===== config.mk =====
export PLATFORM = asap7
export DESIGN_NAME = oc_guard
export DESIGN_NICKNAME = d
export VERILOG_FILES = /design/src/rtl/oc_guard_pkg.sv /design/src/rtl/oc_channel.sv /design/src/rtl/oc_guard.sv
export SDC_FILE = /design/constraint.sdc
export NUM_CORES = 1
export LEC_CHECK = 0
export BUFFER_PORTS_ARGS = -buffer_cell BUFx2_ASAP7_75t_R
export CAP_MARGIN = 20
export CORE_MARGIN = 0.75
export CORE_UTILIZATION = 60
export CORNER = BC
export CTS_CLUSTER_SIZE = 10
export DETAILED_ROUTE_END_ITERATION = 8
export PLACE_DENSITY = 0.85
export SLEW_MARGIN = 15
export SYNTH_ARGS = -nofsm -noshare
export SYNTH_HDL_FRONTEND = slang
export SYNTH_SLANG_ARGS = --single-unit

===== constraint.sdc =====
# times in ps, capacitances in fF
create_clock -name CLK100MHZ -period 360 [get_ports CLK100MHZ]
set_clock_uncertainty 20 [all_clocks]
set_input_delay 54 -clock CLK100MHZ [delete_from_list [all_inputs] [get_ports CLK100MHZ]]
set_output_delay 54 -clock CLK100MHZ [all_outputs]
set_load 3 [all_outputs]

===== src/rtl/oc_guard_pkg.sv =====
// Shared types and helpers for the overcurrent guard: channel state encoding and
// counter-width sizing.
package oc_guard_pkg;

  typedef enum logic [1:0] {
    StRun  = 2'd0,
    StTrip = 2'd1,
    StLock = 2'd2
  } oc_state_e;

  // Width able to hold 0..max_val, never narrower than one bit.
  function automatic int unsigned cnt_width(input int unsigned max_val);
    return (max_val < 1) ? 1 : $clog2(max_val + 1);
  endfunction

endpackage


===== src/rtl/oc_channel.sv =====
// One motor channel: OC synchronizer, glitch filter, RUN/TRIP/LOCK state machine with
// retry accounting, and the gated PWM enable.
module oc_channel
  import oc_guard_pkg::*;
#(
  parameter int unsigned OcFilt   = 16,
  parameter int unsigned CoolCyc  = 1_000_000,
  parameter int unsigned MaxRetry = 3
) (
  input  logic clk_i,
  input  logic rst_ni,
  input  logic oc_i,
  input  logic clr_i,
  input  logic pwm_on_i,
  output logic en_o,
  output logic tripped_o,
  output logic locked_o,
  output logic fault_d_o
);

  localparam int unsigned FiltW  = cnt_width(OcFilt);
  localparam int unsigned CycW   = $clog2(CoolCyc + 1);
  localparam int unsigned RetryW = cnt_width(MaxRetry);

  localparam logic [FiltW-1:0]  FiltMax  = FiltW'(OcFilt);
  localparam logic [CycW-1:0]   CycMax   = CycW'(CoolCyc);
  localparam logic [RetryW-1:0] RetryMax = RetryW'(MaxRetry);

  oc_state_e         state_q, state_d;
  logic              oc_meta_q, oc_sync_q;
  logic [FiltW-1:0]  filt_q, filt_d;
  logic [CycW-1:0]   cyc_q, cyc_d;
  logic [RetryW-1:0] retry_q, retry_d;
  logic              en_q, tripped_q, locked_q;

  always_comb begin
    state_d = state_q;
    filt_d  = '0;
    cyc_d   = cyc_q;
    retry_d = retry_q;
    unique case (state_q)
      StRun: begin
        if (oc_sync_q) begin
          filt_d = (filt_q == FiltMax) ? filt_q : filt_q + 1'b1;
          // Any overcurrent sample restarts the clean-run window.
          cyc_d  = '0;
          if (filt_d == FiltMax) begin
            state_d = StTrip;
            retry_d = (retry_q == RetryMax) ? retry_q : retry_q + 1'b1;
          end
        end else if (cyc_q != CycMax) begin
          cyc_d = cyc_q + 1'b1;
          if (cyc_d == CycMax) begin
            retry_d = '0;
          end
        end
      end
      StTrip: begin
        cyc_d = cyc_q + 1'b1;
        if (cyc_d == CycMax) begin
          cyc_d   = '0;
          state_d = (retry_q == RetryMax) ? StLock : StRun;
        end
      end
      StLock: begin
        if (clr_i) begin
          state_d = StRun;
          retry_d = '0;
          cyc_d   = '0;
        end
      end
      default: begin
        state_d = StRun;
        cyc_d   = '0;
        retry_d = '0;
      end
    endcase
  end

  always_ff @(posedge clk_i) begin
    if (!rst_ni) begin
      state_q   <= StRun;
      oc_meta_q <= 1'b0;
      oc_sync_q <= 1'b0;
      filt_q    <= '0;
      cyc_q     <= '0;
      retry_q   <= '0;
      en_q      <= 1'b0;
      tripped_q <= 1'b0;
      locked_q  <= 1'b0;
    end else begin
      state_q   <= state_d;
      oc_meta_q <= oc_i;
      oc_sync_q <= oc_meta_q;
      filt_q    <= filt_d;
      cyc_q     <= cyc_d;
      retry_q   <= retry_d;
      en_q      <= (state_d == StRun) && pwm_on_i;
      tripped_q <= (state_d == StTrip);
      locked_q  <= (state_d == StLock);
    end
  end

  assign en_o      = en_q;
  assign tripped_o = tripped_q;
  assign locked_o  = locked_q;
  // Next-state fault lets the top register fault_any in step with tripped/locked.
  assign fault_d_o = (state_d != StRun);

endmodule


===== src/rtl/oc_guard.sv =====
// Multi-channel motor overcurrent guard: shared PWM counter, per-channel protection
// channels, and a global fault flag.
module oc_guard
  import oc_guard_pkg::*;
#(
  parameter int unsigned N_CH      = 2,
  parameter int unsigned DUTY_W    = 8,
  parameter int unsigned OC_FILT   = 16,
  parameter int unsigned COOL_CYC  = 1_000_000,
  parameter int unsigned MAX_RETRY = 3
) (
  input  logic                     CLK100MHZ,
  input  logic                     rst_n,
  input  logic [N_CH*DUTY_W-1:0]   duty,
  input  logic [N_CH-1:0]          OC,
  input  logic [N_CH-1:0]          clr,
  output logic [N_CH-1:0]          EN,
  output logic [N_CH-1:0]          tripped,
  output logic [N_CH-1:0]          locked,
  output logic                     fault_any
);

  logic [DUTY_W-1:0] pwm_cnt_q;
  logic [N_CH-1:0]   fault_d;
  logic              fault_any_q;

  always_ff @(posedge CLK100MHZ) begin
    if (!rst_n) begin
      pwm_cnt_q   <= '0;
      fault_any_q <= 1'b0;
    end else begin
      pwm_cnt_q   <= pwm_cnt_q + 1'b1;
      fault_any_q <= |fault_d;
    end
  end

  for (genvar i = 0; i < N_CH; i++) begin : g_ch
    logic pwm_on;
    assign pwm_on = (pwm_cnt_q < duty[i*DUTY_W +: DUTY_W]);

    oc_channel #(
      .OcFilt   (OC_FILT),
      .CoolCyc  (COOL_CYC),
      .MaxRetry (MAX_RETRY)
    ) u_ch (
      .clk_i     (CLK100MHZ),
      .rst_ni    (rst_n),
      .oc_i      (OC[i]),
      .clr_i     (clr[i]),
      .pwm_on_i  (pwm_on),
      .en_o      (EN[i]),
      .tripped_o (tripped[i]),
      .locked_o  (locked[i]),
      .fault_d_o (fault_d[i])
    );
  end

  assign fault_any = fault_any_q;

endmodule


==> flow_summary.json, run 1 <==
{
  "die_height_um": 11.1,
  "ys_async_sr_fraction_pct": 0,
  "placementRows": 35,
  "cts-buffers-inserted": 9,
  "wl_um": 839,
  "gr-total-overflow": 0,
  "finalSetupViolCount": 0,
  "cpMaxStageDelayCell": "DFFHQNx1",
  "ys_top_cells_by_count": "DFFHQNx1 (73), INVx1 (42), AND3x1 (38)",
  "final.setup.worst_slack_ps": 44.8,
  "drtIter0Drc": 56,
  "dominant_cells_by_area_after_synthesis": "DFFHQNx1 (38%), AND3x1 (6.0%), AND4x1 (4.2%)",
  "worst_endpoint_required_time_ps": 378,
  "run_status": "complete, no violations",
  "wl_m4_um": 51,
  "post_synth_num_cell_types": 34,
  "post_cts_resized": 0,
  "die_width_um": 11.1,
  "timing.final.crit_share_pct": 87.5,
  "clk_transition_reported_paths_ps": 27,
  "total_leakage_power_nw": 38.1,
  "finalCriticalPeriod_ps": 315,
  "rsz0062_at_grt": "false",
  "tightestPinTransition_ps": 97.8,
  "worst_path_dominant_cell_family": "simple AND/OR/NAND/NOR gates",
  "hold_viol": 0,
  "layout.cell_area.non_filler_um2": 60.2,
  "floorplan.die_area_um2": 124,
  "placeableCoreArea_um2": 90.8,
  "cts.sinks": 73,
  "route.m3.wl_um": 428,
  "routedWlPerCell_um": 1.61,
  "syn-cell-area_um2": 55.6,
  "number_of_nets_in_the_layout": 468,
  "io_pins": 29,
  "post-route-util_pct": 66.2,
  "totalPowerFinal_mw": 0.591,
  "vdd_drop_max_v": 0.00403,
  "worst_skew_pair.late_latency_ps": 48,
  "finalSetupTns_ps": 0,
  "yosys_warnings": 1,
  "crit_path_end_kind": "flip-flop",
  "critical_path_buf_inv_count": 0,
  "post-place-cells": 503,
  "grt_pass1_vias": 3492,
  "drive_gt1_share_pct": 30.2,
  "reported_max_cap_violation_count": 0,
  "place_ws_ps": 46.3,
  "clock_tree_from_tritoncts": "done",
  "grtUsageTotal_pct": 8.75,
  "cts_htree_levels": 3,
  "critical_path_peak_fanout": 20,
  "worst_ep_arrival_time_ps": 333,
  "area_growth_syn_to_layout_pct": 8.29,
  "worst_hold_path_type": "in2reg",
  "synth.largest_area_cell": "DFFHQNx1",
  "slowest_delay_ps": 57,
  "non_filler_cells_in_the_finished_layout": 521,
  "synth_fp_nets": 447,
  "route.antenna.remaining_nets": 0,
  "clock_tree.buffer_depth": 2,
  "synth_sequential_area_ratio_pct": 38.3,
  "vias": 3703,
  "detailed_place.area_um2": 58.0,
  "critical_path_source_type": "flip-flop",
  "syn-mean-instance-area_um2": 0.131,
  "synth_most_common_cell": "DFFHQNx1",
  "hold-worst-slack_ps": 7.90,
  "postSynthRegisterBits": 73,
  "synthCells": 425,
  "hpwl_um": 619,
  "place_congestion": 0.523,
  "filler_cells_inserted": 430,
  "fmax_mhz": 3170,
  "synth_top_cell_area_share_pct": 38.3,
  "synth_top_flop_cell": "DFFHQNx1",
  "initial_utilization_pct": 61.2,
  "vias_per_cell": 7.11,
  "placement.io_buffers": 28,
  "drt_pre_antenna_iters": 2,
  "drv_slew": 0,
  "rrSetupSlack_ps": 45,
  "grt_pass1_wl_mm": 1.45,
  "insertedDiodeCount": 0,
  "drcViolationCount": 0,
  "power_per_cell_area_nw_per_um2": 9820,
  "pin_count_of_the_biggest_net_entering_global_routing": 32,
  "wl_m2_um": 337,
  "relSlewSlack_pct": 69.4,
  "crit_path_cell_trace": "OR4x1 > OR3x1 > OR3x2 > XNOR2x1 > AND5x2 > OAI21x1 > AND4x1",
  "path_class": "reg2reg",
  "clockRootBuffer": "BUFx2"
}
worst paths after layout:
| path | startpoint | to | depth (start not counted) |
|---|---|---|---|
| worst min-delay path | OC[0] | g_ch[0].u_ch.oc_meta_q | 3 |
| worst min register to register | g_ch[0].u_ch.oc_meta_q | g_ch[0].u_ch.oc_sync_q | 1 |
| worst max register to register | g_ch[1].u_ch.cyc_q[0] | g_ch[1].u_ch.cyc_q[7] | 7 |
| worst max-delay path | g_ch[1].u_ch.cyc_q[0] | g_ch[1].u_ch.cyc_q[7] | 7 |
logic make-up after synthesis:
kind of cell	after synthesis	share of synthesized area, %
simple gates	195	33.3
flops	73	38.3
buf+inv	64	6.51
compound gates	62	13.0
xor+xnor	27	7.85
fa+ha+maj	4	0.945
final cells by class:
cell class                      count  area, um2  area share, %
Inverter                           42       1.84           3.05
Multi-Input combinational cell    288       30.6           50.9
Clock buffer                       15       1.87           3.10
Timing Repair Buffer               32       2.36           3.93
Clock inverter                      1      0.117          0.194
Sequential cell                    73       21.3           35.4
Tap cell                           70       2.04           3.39
worst register-to-register path, stage by stage (launching register included):
cell      delay [ps]
DFFHQNx1          57
OR4x1             42
OR3x1             30
OR3x2             33
XNOR2x1           19
AND5x2            24
OAI21x1           48
AND4x1            35
placed cells by master (no fill, tap or decap), drive strengths merged, types with 3 or more instances in the layout:
master	instances
AND2	21
AND3	38
AND4	23
AND5	7
AO21	8
AO22	7
AOI21	3
BUF	47
DFFHQN	73
INV	43
MAJ	4
NAND2	22
NOR2	13
OA21	13
OA211	5
OAI21	20
OR2	15
OR3	26
OR4	22
OR5	4
XNOR2	15
XOR2	12
timing repair:
item	4_1_cts	5_1_grt
hold buffers	2	0
hold endpoints to repair	2	0
setup buffers	0	0
report_power, final:
| group | total [mW] | switching, mW | internal [mW] | leakage (nW) |
|---|---|---|---|---|
| logic | 0.0368 | 0.0173 | 0.0195 | 24.5 |
| registers | 0.315 | 0.00633 | 0.309 | 12.0 |
| clock network | 0.239 | 0.112 | 0.127 | 1.62 |
| total | 0.591 | 0.136 | 0.455 | 38.1 |
per-layer routing:
metal	track usage [%]	up-vias	part of all wire, %
M1	-	1531	-
M3	18.5	139	51
M5	1.83	0	2.6
M2	19.1	2001	40
M6	0	0	0
M4	2.91	32	6.1
M7	0	-	0
registers in the layout, summed over array words and instances, names as in the netlist, 2 cells and up:
register             count
g_ch.u_ch.cyc_q         40
pwm_cnt_q                8
g_ch.u_ch.oc_meta_q      2
g_ch.u_ch.retry_q        4
g_ch.u_ch.en_o           2
g_ch.u_ch.filt_q        10
g_ch.u_ch.oc_sync_q      2
g_ch.u_ch.locked_o       2
(Power assumes the default switching activity.)
==> run 2, diff against run 1 <==
--- a/config.mk
+++ b/config.mk
@@ -8,12 +8,14 @@
 export BUFFER_PORTS_ARGS = -buffer_cell BUFx2_ASAP7_75t_R
 export CAP_MARGIN = 20
 export CORE_MARGIN = 0.75
-export CORE_UTILIZATION = 60
+export CORE_UTILIZATION = 62
 export CORNER = BC
+export CTS_BUF_LIST = BUFx8_ASAP7_75t_R
 export CTS_CLUSTER_SIZE = 10
 export DETAILED_ROUTE_END_ITERATION = 8
-export PLACE_DENSITY = 0.85
+export PLACE_DENSITY = 0.87
 export SLEW_MARGIN = 15
 export SYNTH_ARGS = -nofsm -noshare
 export SYNTH_HDL_FRONTEND = slang
 export SYNTH_SLANG_ARGS = --single-unit
+export TNS_END_PERCENT = 50
==> flow_summary.json, run 2 (same netlist as run 1, synthesis figures left out) <==
{
  "cts_htree_levels": 3,
  "die_width_um": 11.0,
  "critical_path_buf_inv_count": 0,
  "sw_frac_of_total_pct": 24.3,
  "finalSetupViolCount": 0,
  "path_depth": 7,
  "vdd_drop_max_v": 0.00365,
  "floorplan.die_area_um2": 120,
  "placement.io_buffers": 28,
  "place_congestion": 0.527,
  "drive_gt1_share_pct": 29.7,
  "layout.cells.most_common_list": "DFFHQNx1 (73), INVx1 (42), AND3x1 (38), BUFx2 (28), OR3x1 (25)",
  "drv_slew": 0,
  "hold_buffers": 0,
  "drt_pre_antenna_iters": 4,
  "biggestRegsByFlops": "g_ch.u_ch.cyc_q (40), g_ch.u_ch.filt_q (10), pwm_cnt_q (8)",
  "io_pins": 29,
  "relSlewSlack_pct": 56.6,
  "p_switching_mw": 0.145,
  "drcViolationCount": 0,
  "pin_count_of_the_biggest_net_entering_global_routing": 52,
  "placeableCoreArea_um2": 86.8,
  "timing.final.crit_share_pct": 87.2,
  "clk_transition_reported_paths_ps": 12,
  "critical_path_peak_fanout": 20,
  "clock_tree_from_tritoncts": "done",
  "tightestPinTransition_ps": 139,
  "critical_path_source_type": "flip-flop",
  "grt_pass1_wl_mm": 1.45,
  "finalSetupTns_ps": 0,
  "placementRows": 34,
  "total_leakage_power_nw": 38.1,
  "hpwl_um": 618,
  "crit_path_cell_trace": "OR4x1 > OR3x1 > OR3x2 > XNOR2x1 > AND5x2 > OAI21x1 > AND4x1",
  "reported_max_cap_violation_count": 0,
  "worst_hold_path_type": "in2reg",
  "non_filler_cells_in_the_finished_layout": 516,
  "filler_cells_inserted": 420,
  "insertedDiodeCount": 0,
  "initial_utilization_pct": 64.0,
  "grtUsageTotal_pct": 8.95,
  "slowest_delay_ps": 54,
  "hold-worst-slack_ps": 5.14,
  "vias": 3639,
  "route.antenna.remaining_nets": 0,
  "totalPowerFinal_mw": 0.599,
  "power_per_cell_area_nw_per_um2": 9980,
  "die_height_um": 11.0,
  "drtIter0Drc": 100,
  "number_of_nets_in_the_layout": 465,
  "post_cts_resized": 0,
  "worst_path_dominant_cell_family": "simple AND/OR/NAND/NOR gates",
  "fmax_mhz": 3180,
  "pwr-share-comb_pct": 6.0,
  "crit_path_end_kind": "flip-flop",
  "wl_um": 846,
  "path_class": "reg2reg",
  "cellInternalPower_mw": 0.453,
  "cts.sinks": 73,
  "worstHoldPathCells": 2,
  "cts-buffers-inserted": 9,
  "rsz0062_at_grt": "false",
  "cpMaxStageDelayCell": "DFFHQNx1",
  "hold_viol": 0,
  "worst_ep_arrival_time_ps": 325,
  "run_status": "complete, no violations",
  "worst_endpoint_required_time_ps": 371,
  "finalCriticalPeriod_ps": 314,
  "number_of_cells_traversed_by_the_worst_register_to_register_path": 7,
  "clock_tree.buffer_depth": 2,
  "mostFrequentLayoutCell": "DFFHQNx1",
  "cts_setup_buffers": 0,
  "regMostFlops": "g_ch.u_ch.cyc_q",
  "worst_skew_pair.late_latency_ps": 41,
  "largest_register_ffs": 40,
  "gr-total-overflow": 0,
  "vias_per_cell": 7.05,
  "sequentialPowerShare_pct": 53.0,
  "area_growth_syn_to_layout_pct": 8.03,
  "clock_power_share_pct": 40.9,
  "post-place-cells": 500,
  "routedWlPerCell_um": 1.64,
  "post-route-util_pct": 69.2,
  "grt_pass1_vias": 3540,
  "clockRootBuffer": "BUFx8"
}
==> run 2: cell types whose count changed in the layout (fill, tap and decap cells not counted), sizes merged <==
cell / previous run / this run
BUF: 47 / 38
INV: 43 / 49
==> run 2: metrics by stage <==
step	instance area (um2)	setup WS (ps)
after global placement	57.9	51.9
after global routing	60.0	34.1
after detailed placement	57.9	47.2
after CTS	60.0	49.1
final	60.0	46.0
after floorplan	55.5	84.6
==> run 2: per-layer routing <==
metal / part of all wire, % / routed length (um) / track usage [%] / up-vias
M7: 0 / 0 / 0 / -
M6: 0 / 0 / 0 / 0
M5: 2.1 / 18 / 1.76 / 0
M4: 5.2 / 44 / 3.26 / 28
M3: 53 / 446 / 18.9 / 140
M2: 40 / 337 / 19.2 / 1945
M1: - / - / - / 1526
==> run 2: worst paths after layout <==
path	slack, ps	start	endpoint
worst max-delay path	46	g_ch[1].u_ch.cyc_q[0]	g_ch[1].u_ch.cyc_q[10]
worst min-delay path	5	OC[0]	g_ch[0].u_ch.oc_meta_q
worst max register to register	46	g_ch[1].u_ch.cyc_q[0]	g_ch[1].u_ch.cyc_q[10]
worst min register to register	12	g_ch[1].u_ch.oc_meta_q	g_ch[1].u_ch.oc_sync_q
==> run 2: cell type report <==
class | count | area [um2] | share of cell area [%]
multi-input cells | 288 | 30.6 | 51.1
repair buffers | 29 | 2.13 | 3.55
well taps | 68 | 1.98 | 3.30
clock inverters | 7 | 0.554 | 0.923
clock buffers | 9 | 1.57 | 2.62
inverters | 42 | 1.84 | 3.06
flip-flops and latches | 73 | 21.3 | 35.5
==> run 2: power by group through the flow <==
stage | Clock, mW | Combinational, mW | Sequential [mW]
3_3_place_gp | 0 | 0.0354 | 0.327
5_1_grt | 0.258 | 0.0379 | 0.318
2_1_floorplan | 0 | 0.0314 | 0.326
3_5_place_dp | 0 | 0.0361 | 0.327
4_1_cts | 0.246 | 0.0362 | 0.318
6_report | 0.245 | 0.0362 | 0.317
==> run 3, diff against run 2 <==
--- a/config.mk
+++ b/config.mk
@@ -5,15 +5,16 @@
 export SDC_FILE = /design/constraint.sdc
 export NUM_CORES = 1
 export LEC_CHECK = 0
+export ABC_AREA = 1
 export BUFFER_PORTS_ARGS = -buffer_cell BUFx2_ASAP7_75t_R
 export CAP_MARGIN = 20
 export CORE_MARGIN = 0.75
-export CORE_UTILIZATION = 62
+export CORE_UTILIZATION = 63
 export CORNER = BC
 export CTS_BUF_LIST = BUFx8_ASAP7_75t_R
 export CTS_CLUSTER_SIZE = 10
 export DETAILED_ROUTE_END_ITERATION = 8
-export PLACE_DENSITY = 0.87
+export PLACE_DENSITY = 0.88
 export SLEW_MARGIN = 15
 export SYNTH_ARGS = -nofsm -noshare
 export SYNTH_HDL_FRONTEND = slang
==> flow_summary.json, run 3 <==
{
  "run_status": "complete, no violations",
  "insertedDiodeCount": 0,
  "regMostFlops": "g_ch.u_ch.cyc_q",
  "finalCriticalPeriod_ps": 314,
  "wl_mm": 1.16,
  "post_cts_resized": 0,
  "drt_pre_antenna_iters": 4,
  "worst_hold_path_type": "in2reg",
  "relSlewSlack_pct": 68.9,
  "cts.sinks": 73,
  "placementRows": 40,
  "vias_per_cell": 6.54,
  "number_of_nets_in_the_layout": 672,
  "critical_path_source_type": "flip-flop",
  "non_filler_cells_in_the_finished_layout": 733,
  "filler_cells_inserted": 619,
  "clockRootBuffer": "BUFx8",
  "yosys.area_share.xor_xnor_pct": 5.52,
  "number_of_cells_traversed_by_the_worst_register_to_register_path": 13,
  "hold_buffers": 0,
  "regToRegEndpoint": "g_ch[0].u_ch.cyc_q[12]",
  "initial_utilization_pct": 64.2,
  "area_used_by_multi_input_combinational_logic_um2": 48.0,
  "synth_top_flop_cell": "DFFHQNx1",
  "hpwl_um": 924,
  "rrSetupSlack_ps": 46,
  "finalSetupViolCount": 0,
  "post-place-cells": 719,
  "critical_path_peak_fanout": 8,
  "path_class": "reg2reg",
  "hold-worst-slack_ps": 4.18,
  "syn-mean-instance-area_um2": 0.121,
  "route.m3.wl_um": 630,
  "cts_setup_buffers": 0,
  "ys_top_cells_by_count": "NOR2x1 (93), INVx1 (91), DFFHQNx1 (73)",
  "worstHoldStart": "OC[0]",
  "pin_count_of_the_biggest_net_entering_global_routing": 21,
  "wl_m2_um": 430,
  "syn-cell-area_um2": 76.1,
  "gr-total-overflow": 0,
  "crit_path_end_kind": "flip-flop",
  "vdd_drop_max_v": 0.00666,
  "synth_top_cell_area_share_pct": 28.0,
  "place_congestion": 0.530,
  "drv_slew": 0,
  "post_synth_and_or_nand_nor_area_fraction_pct": 41.2,
  "seq_area_um2": 21.3,
  "yosys_warnings": 1,
  "clock_tree.buffer_depth": 2,
  "post_synth_num_cell_types": 37,
  "io_pins": 29,
  "routedWlPerCell_um": 1.59,
  "dominant_cells_by_area_after_synthesis": "DFFHQNx1 (28%), NOR2x1 (11%), NOR2x2 (9.4%)",
  "totalPowerFinal_mw": 0.607,
  "vias": 4793,
  "die_height_um": 12.5,
  "drcViolationCount": 0,
  "total_leakage_power_nw": 50.3,
  "timing.final.crit_share_pct": 87.1,
  "area_growth_syn_to_layout_pct": 6.02,
  "worst_skew_pair.late_latency_ps": 41,
  "synth_most_common_cell": "NOR2x1",
  "worst_endpoint_required_time_ps": 373,
  "grt_pass1_vias": 4671,
  "post_synthesis_compound_gate_area_fraction_pct": 16.0,
  "synth_fp_nets": 649,
  "drive_gt1_share_pct": 29.7,
  "worstHoldPathCells": 2,
  "crit-reg2reg-launch": "g_ch[0].u_ch.cyc_q[0]",
  "cts-buffers-inserted": 9,
  "synth.largest_area_cell": "DFFHQNx1",
  "mostFrequentLayoutCell": "NOR2x1",
  "floorplan.die_area_um2": 156,
  "synth_sequential_area_ratio_pct": 28.0,
  "synth-adder-area-share_pct": 0.345,
  "route.antenna.remaining_nets": 0,
  "rsz0062_at_grt": "false",
  "drtIter0Drc": 40,
  "postSynthRegisterBits": 73,
  "fmax_mhz": 3190,
  "grtUsageTotal_pct": 9.86,
  "reported_max_cap_violation_count": 0,
  "hold_end": "g_ch[0].u_ch.oc_meta_q",
  "layout.cells.most_common_list": "NOR2x1 (93), INVx1 (91), DFFHQNx1 (73), NAND2x1 (54), NOR2x2 (49)",
  "clock_tree_from_tritoncts": "done",
  "biggestRegsByFlops": "g_ch.u_ch.cyc_q (40), g_ch.u_ch.filt_q (10), pwm_cnt_q (8)",
  "tightestPinTransition_ps": 99.4,
  "ys_async_sr_fraction_pct": 0,
  "clk_transition_reported_paths_ps": 12,
  "cts_htree_levels": 3,
  "worst_ep_arrival_time_ps": 327,
  "largest_register_ffs": 40,
  "die_width_um": 12.5,
  "largest_family_of_logic_cells_by_synthesized_area": "simple AND/OR/NAND/NOR gates",
  "placement.io_buffers": 28,
  "power_per_cell_area_nw_per_um2": 7530,
  "synthCells": 627,
  "finalSetupTns_ps": 0,
  "grt_pass1_wl_mm": 1.99,
  "placeableCoreArea_um2": 118,
  "hold_viol": 0,
  "wl_m4_um": 70
}
-- run 3: cell types whose count changed after synthesis, sizes merged, moves of 10 or more --
cell   change
AO21      +30
AOI21     +17
OR2       -11
NAND3     +13
NOR2     +129
XNOR2     -11
XOR2      +10
AND3      -19
INV       +54
NAND2     +38
OR4       -19
OR3       -26
-- run 3: area by class of cell --
class / count / share of cell area [%]
clock buffers: 9 / 1.95
clock inverters: 5 / 0.506
inverters: 96 / 5.33
multi-input cells: 436 / 59.5
flip-flops and latches: 73 / 26.4
well taps: 80 / 2.89
repair buffers: 34 / 3.40
-- run 3: kinds of logic (layout without fill, tap and decap cells) --
group | Yosys count | count (layout)
and+or+nand+nor | 294 | 294
adders and majority gates | 2 | 2
DFF | 73 | 73
buffers and inverters | 118 | 144
xor gates and xnor gates | 26 | 26
AOI/OAI and AO/OA | 114 | 114
-- run 3: stage by stage --
stage,utilization (%),setup slack [ps],area (um2)
6_report,68.1,46.3,80.6
3_3_place_gp,66.4,50.5,78.7
5_1_grt,68.1,37.6,80.6
2_1_floorplan,-,77.1,76.1
4_1_cts,68.1,49.6,80.6
3_5_place_dp,66.4,46.1,78.7
-- run 3: power breakdown --
part           total, mW  leakage, nW  internal [mW]  switching [mW]
combinational     0.0516         36.7         0.0227          0.0289
sequential         0.316         12.0          0.311         0.00533
clock              0.239         1.66          0.121           0.119
total              0.607         50.3          0.454           0.153
-- run 3: worst max-delay path: stages (launching register included) --
cell and delay (ps):
DFFHQNx1 51, NOR2x2 19, NAND2x2 22, NOR2x2 20, NAND3x1 22, INVx3 11
NAND2x2 11, XOR2x1 20, INVx1 9, NAND2x1 10, OAI21x1 10, AO21x2 38
BUFx6f 27, NOR2x2 9
-- run 3: how the worst max path moves through the flow --
stage / start / slack (ps) / endpoint
final: g_ch[0].u_ch.cyc_q[0] / 46 / g_ch[0].u_ch.cyc_q[12]
after global routing: g_ch[0].u_ch.cyc_q[0] / 38 / g_ch[0].u_ch.cyc_q[16]
after CTS: g_ch[0].u_ch.cyc_q[0] / 50 / g_ch[0].u_ch.cyc_q[16]
after detailed placement: g_ch[0].u_ch.cyc_q[0] / 46 / g_ch[0].u_ch.cyc_q[9]
after global placement: g_ch[0].u_ch.cyc_q[0] / 50 / g_ch[0].u_ch.cyc_q[9]
after floorplan: g_ch[1].u_ch.cyc_q[0] / 77 / g_ch[1].u_ch.cyc_q[0]
-- run 3: per-layer routing --
metal,up-vias,global-route usage [%],part of all wire (%)
M1,2012,-,-
M2,2582,20.3,37
M3,162,21.8,54
M4,37,3.54,6.0
M5,0,1.95,2.6
M6,0,0,0
M7,-,0,0
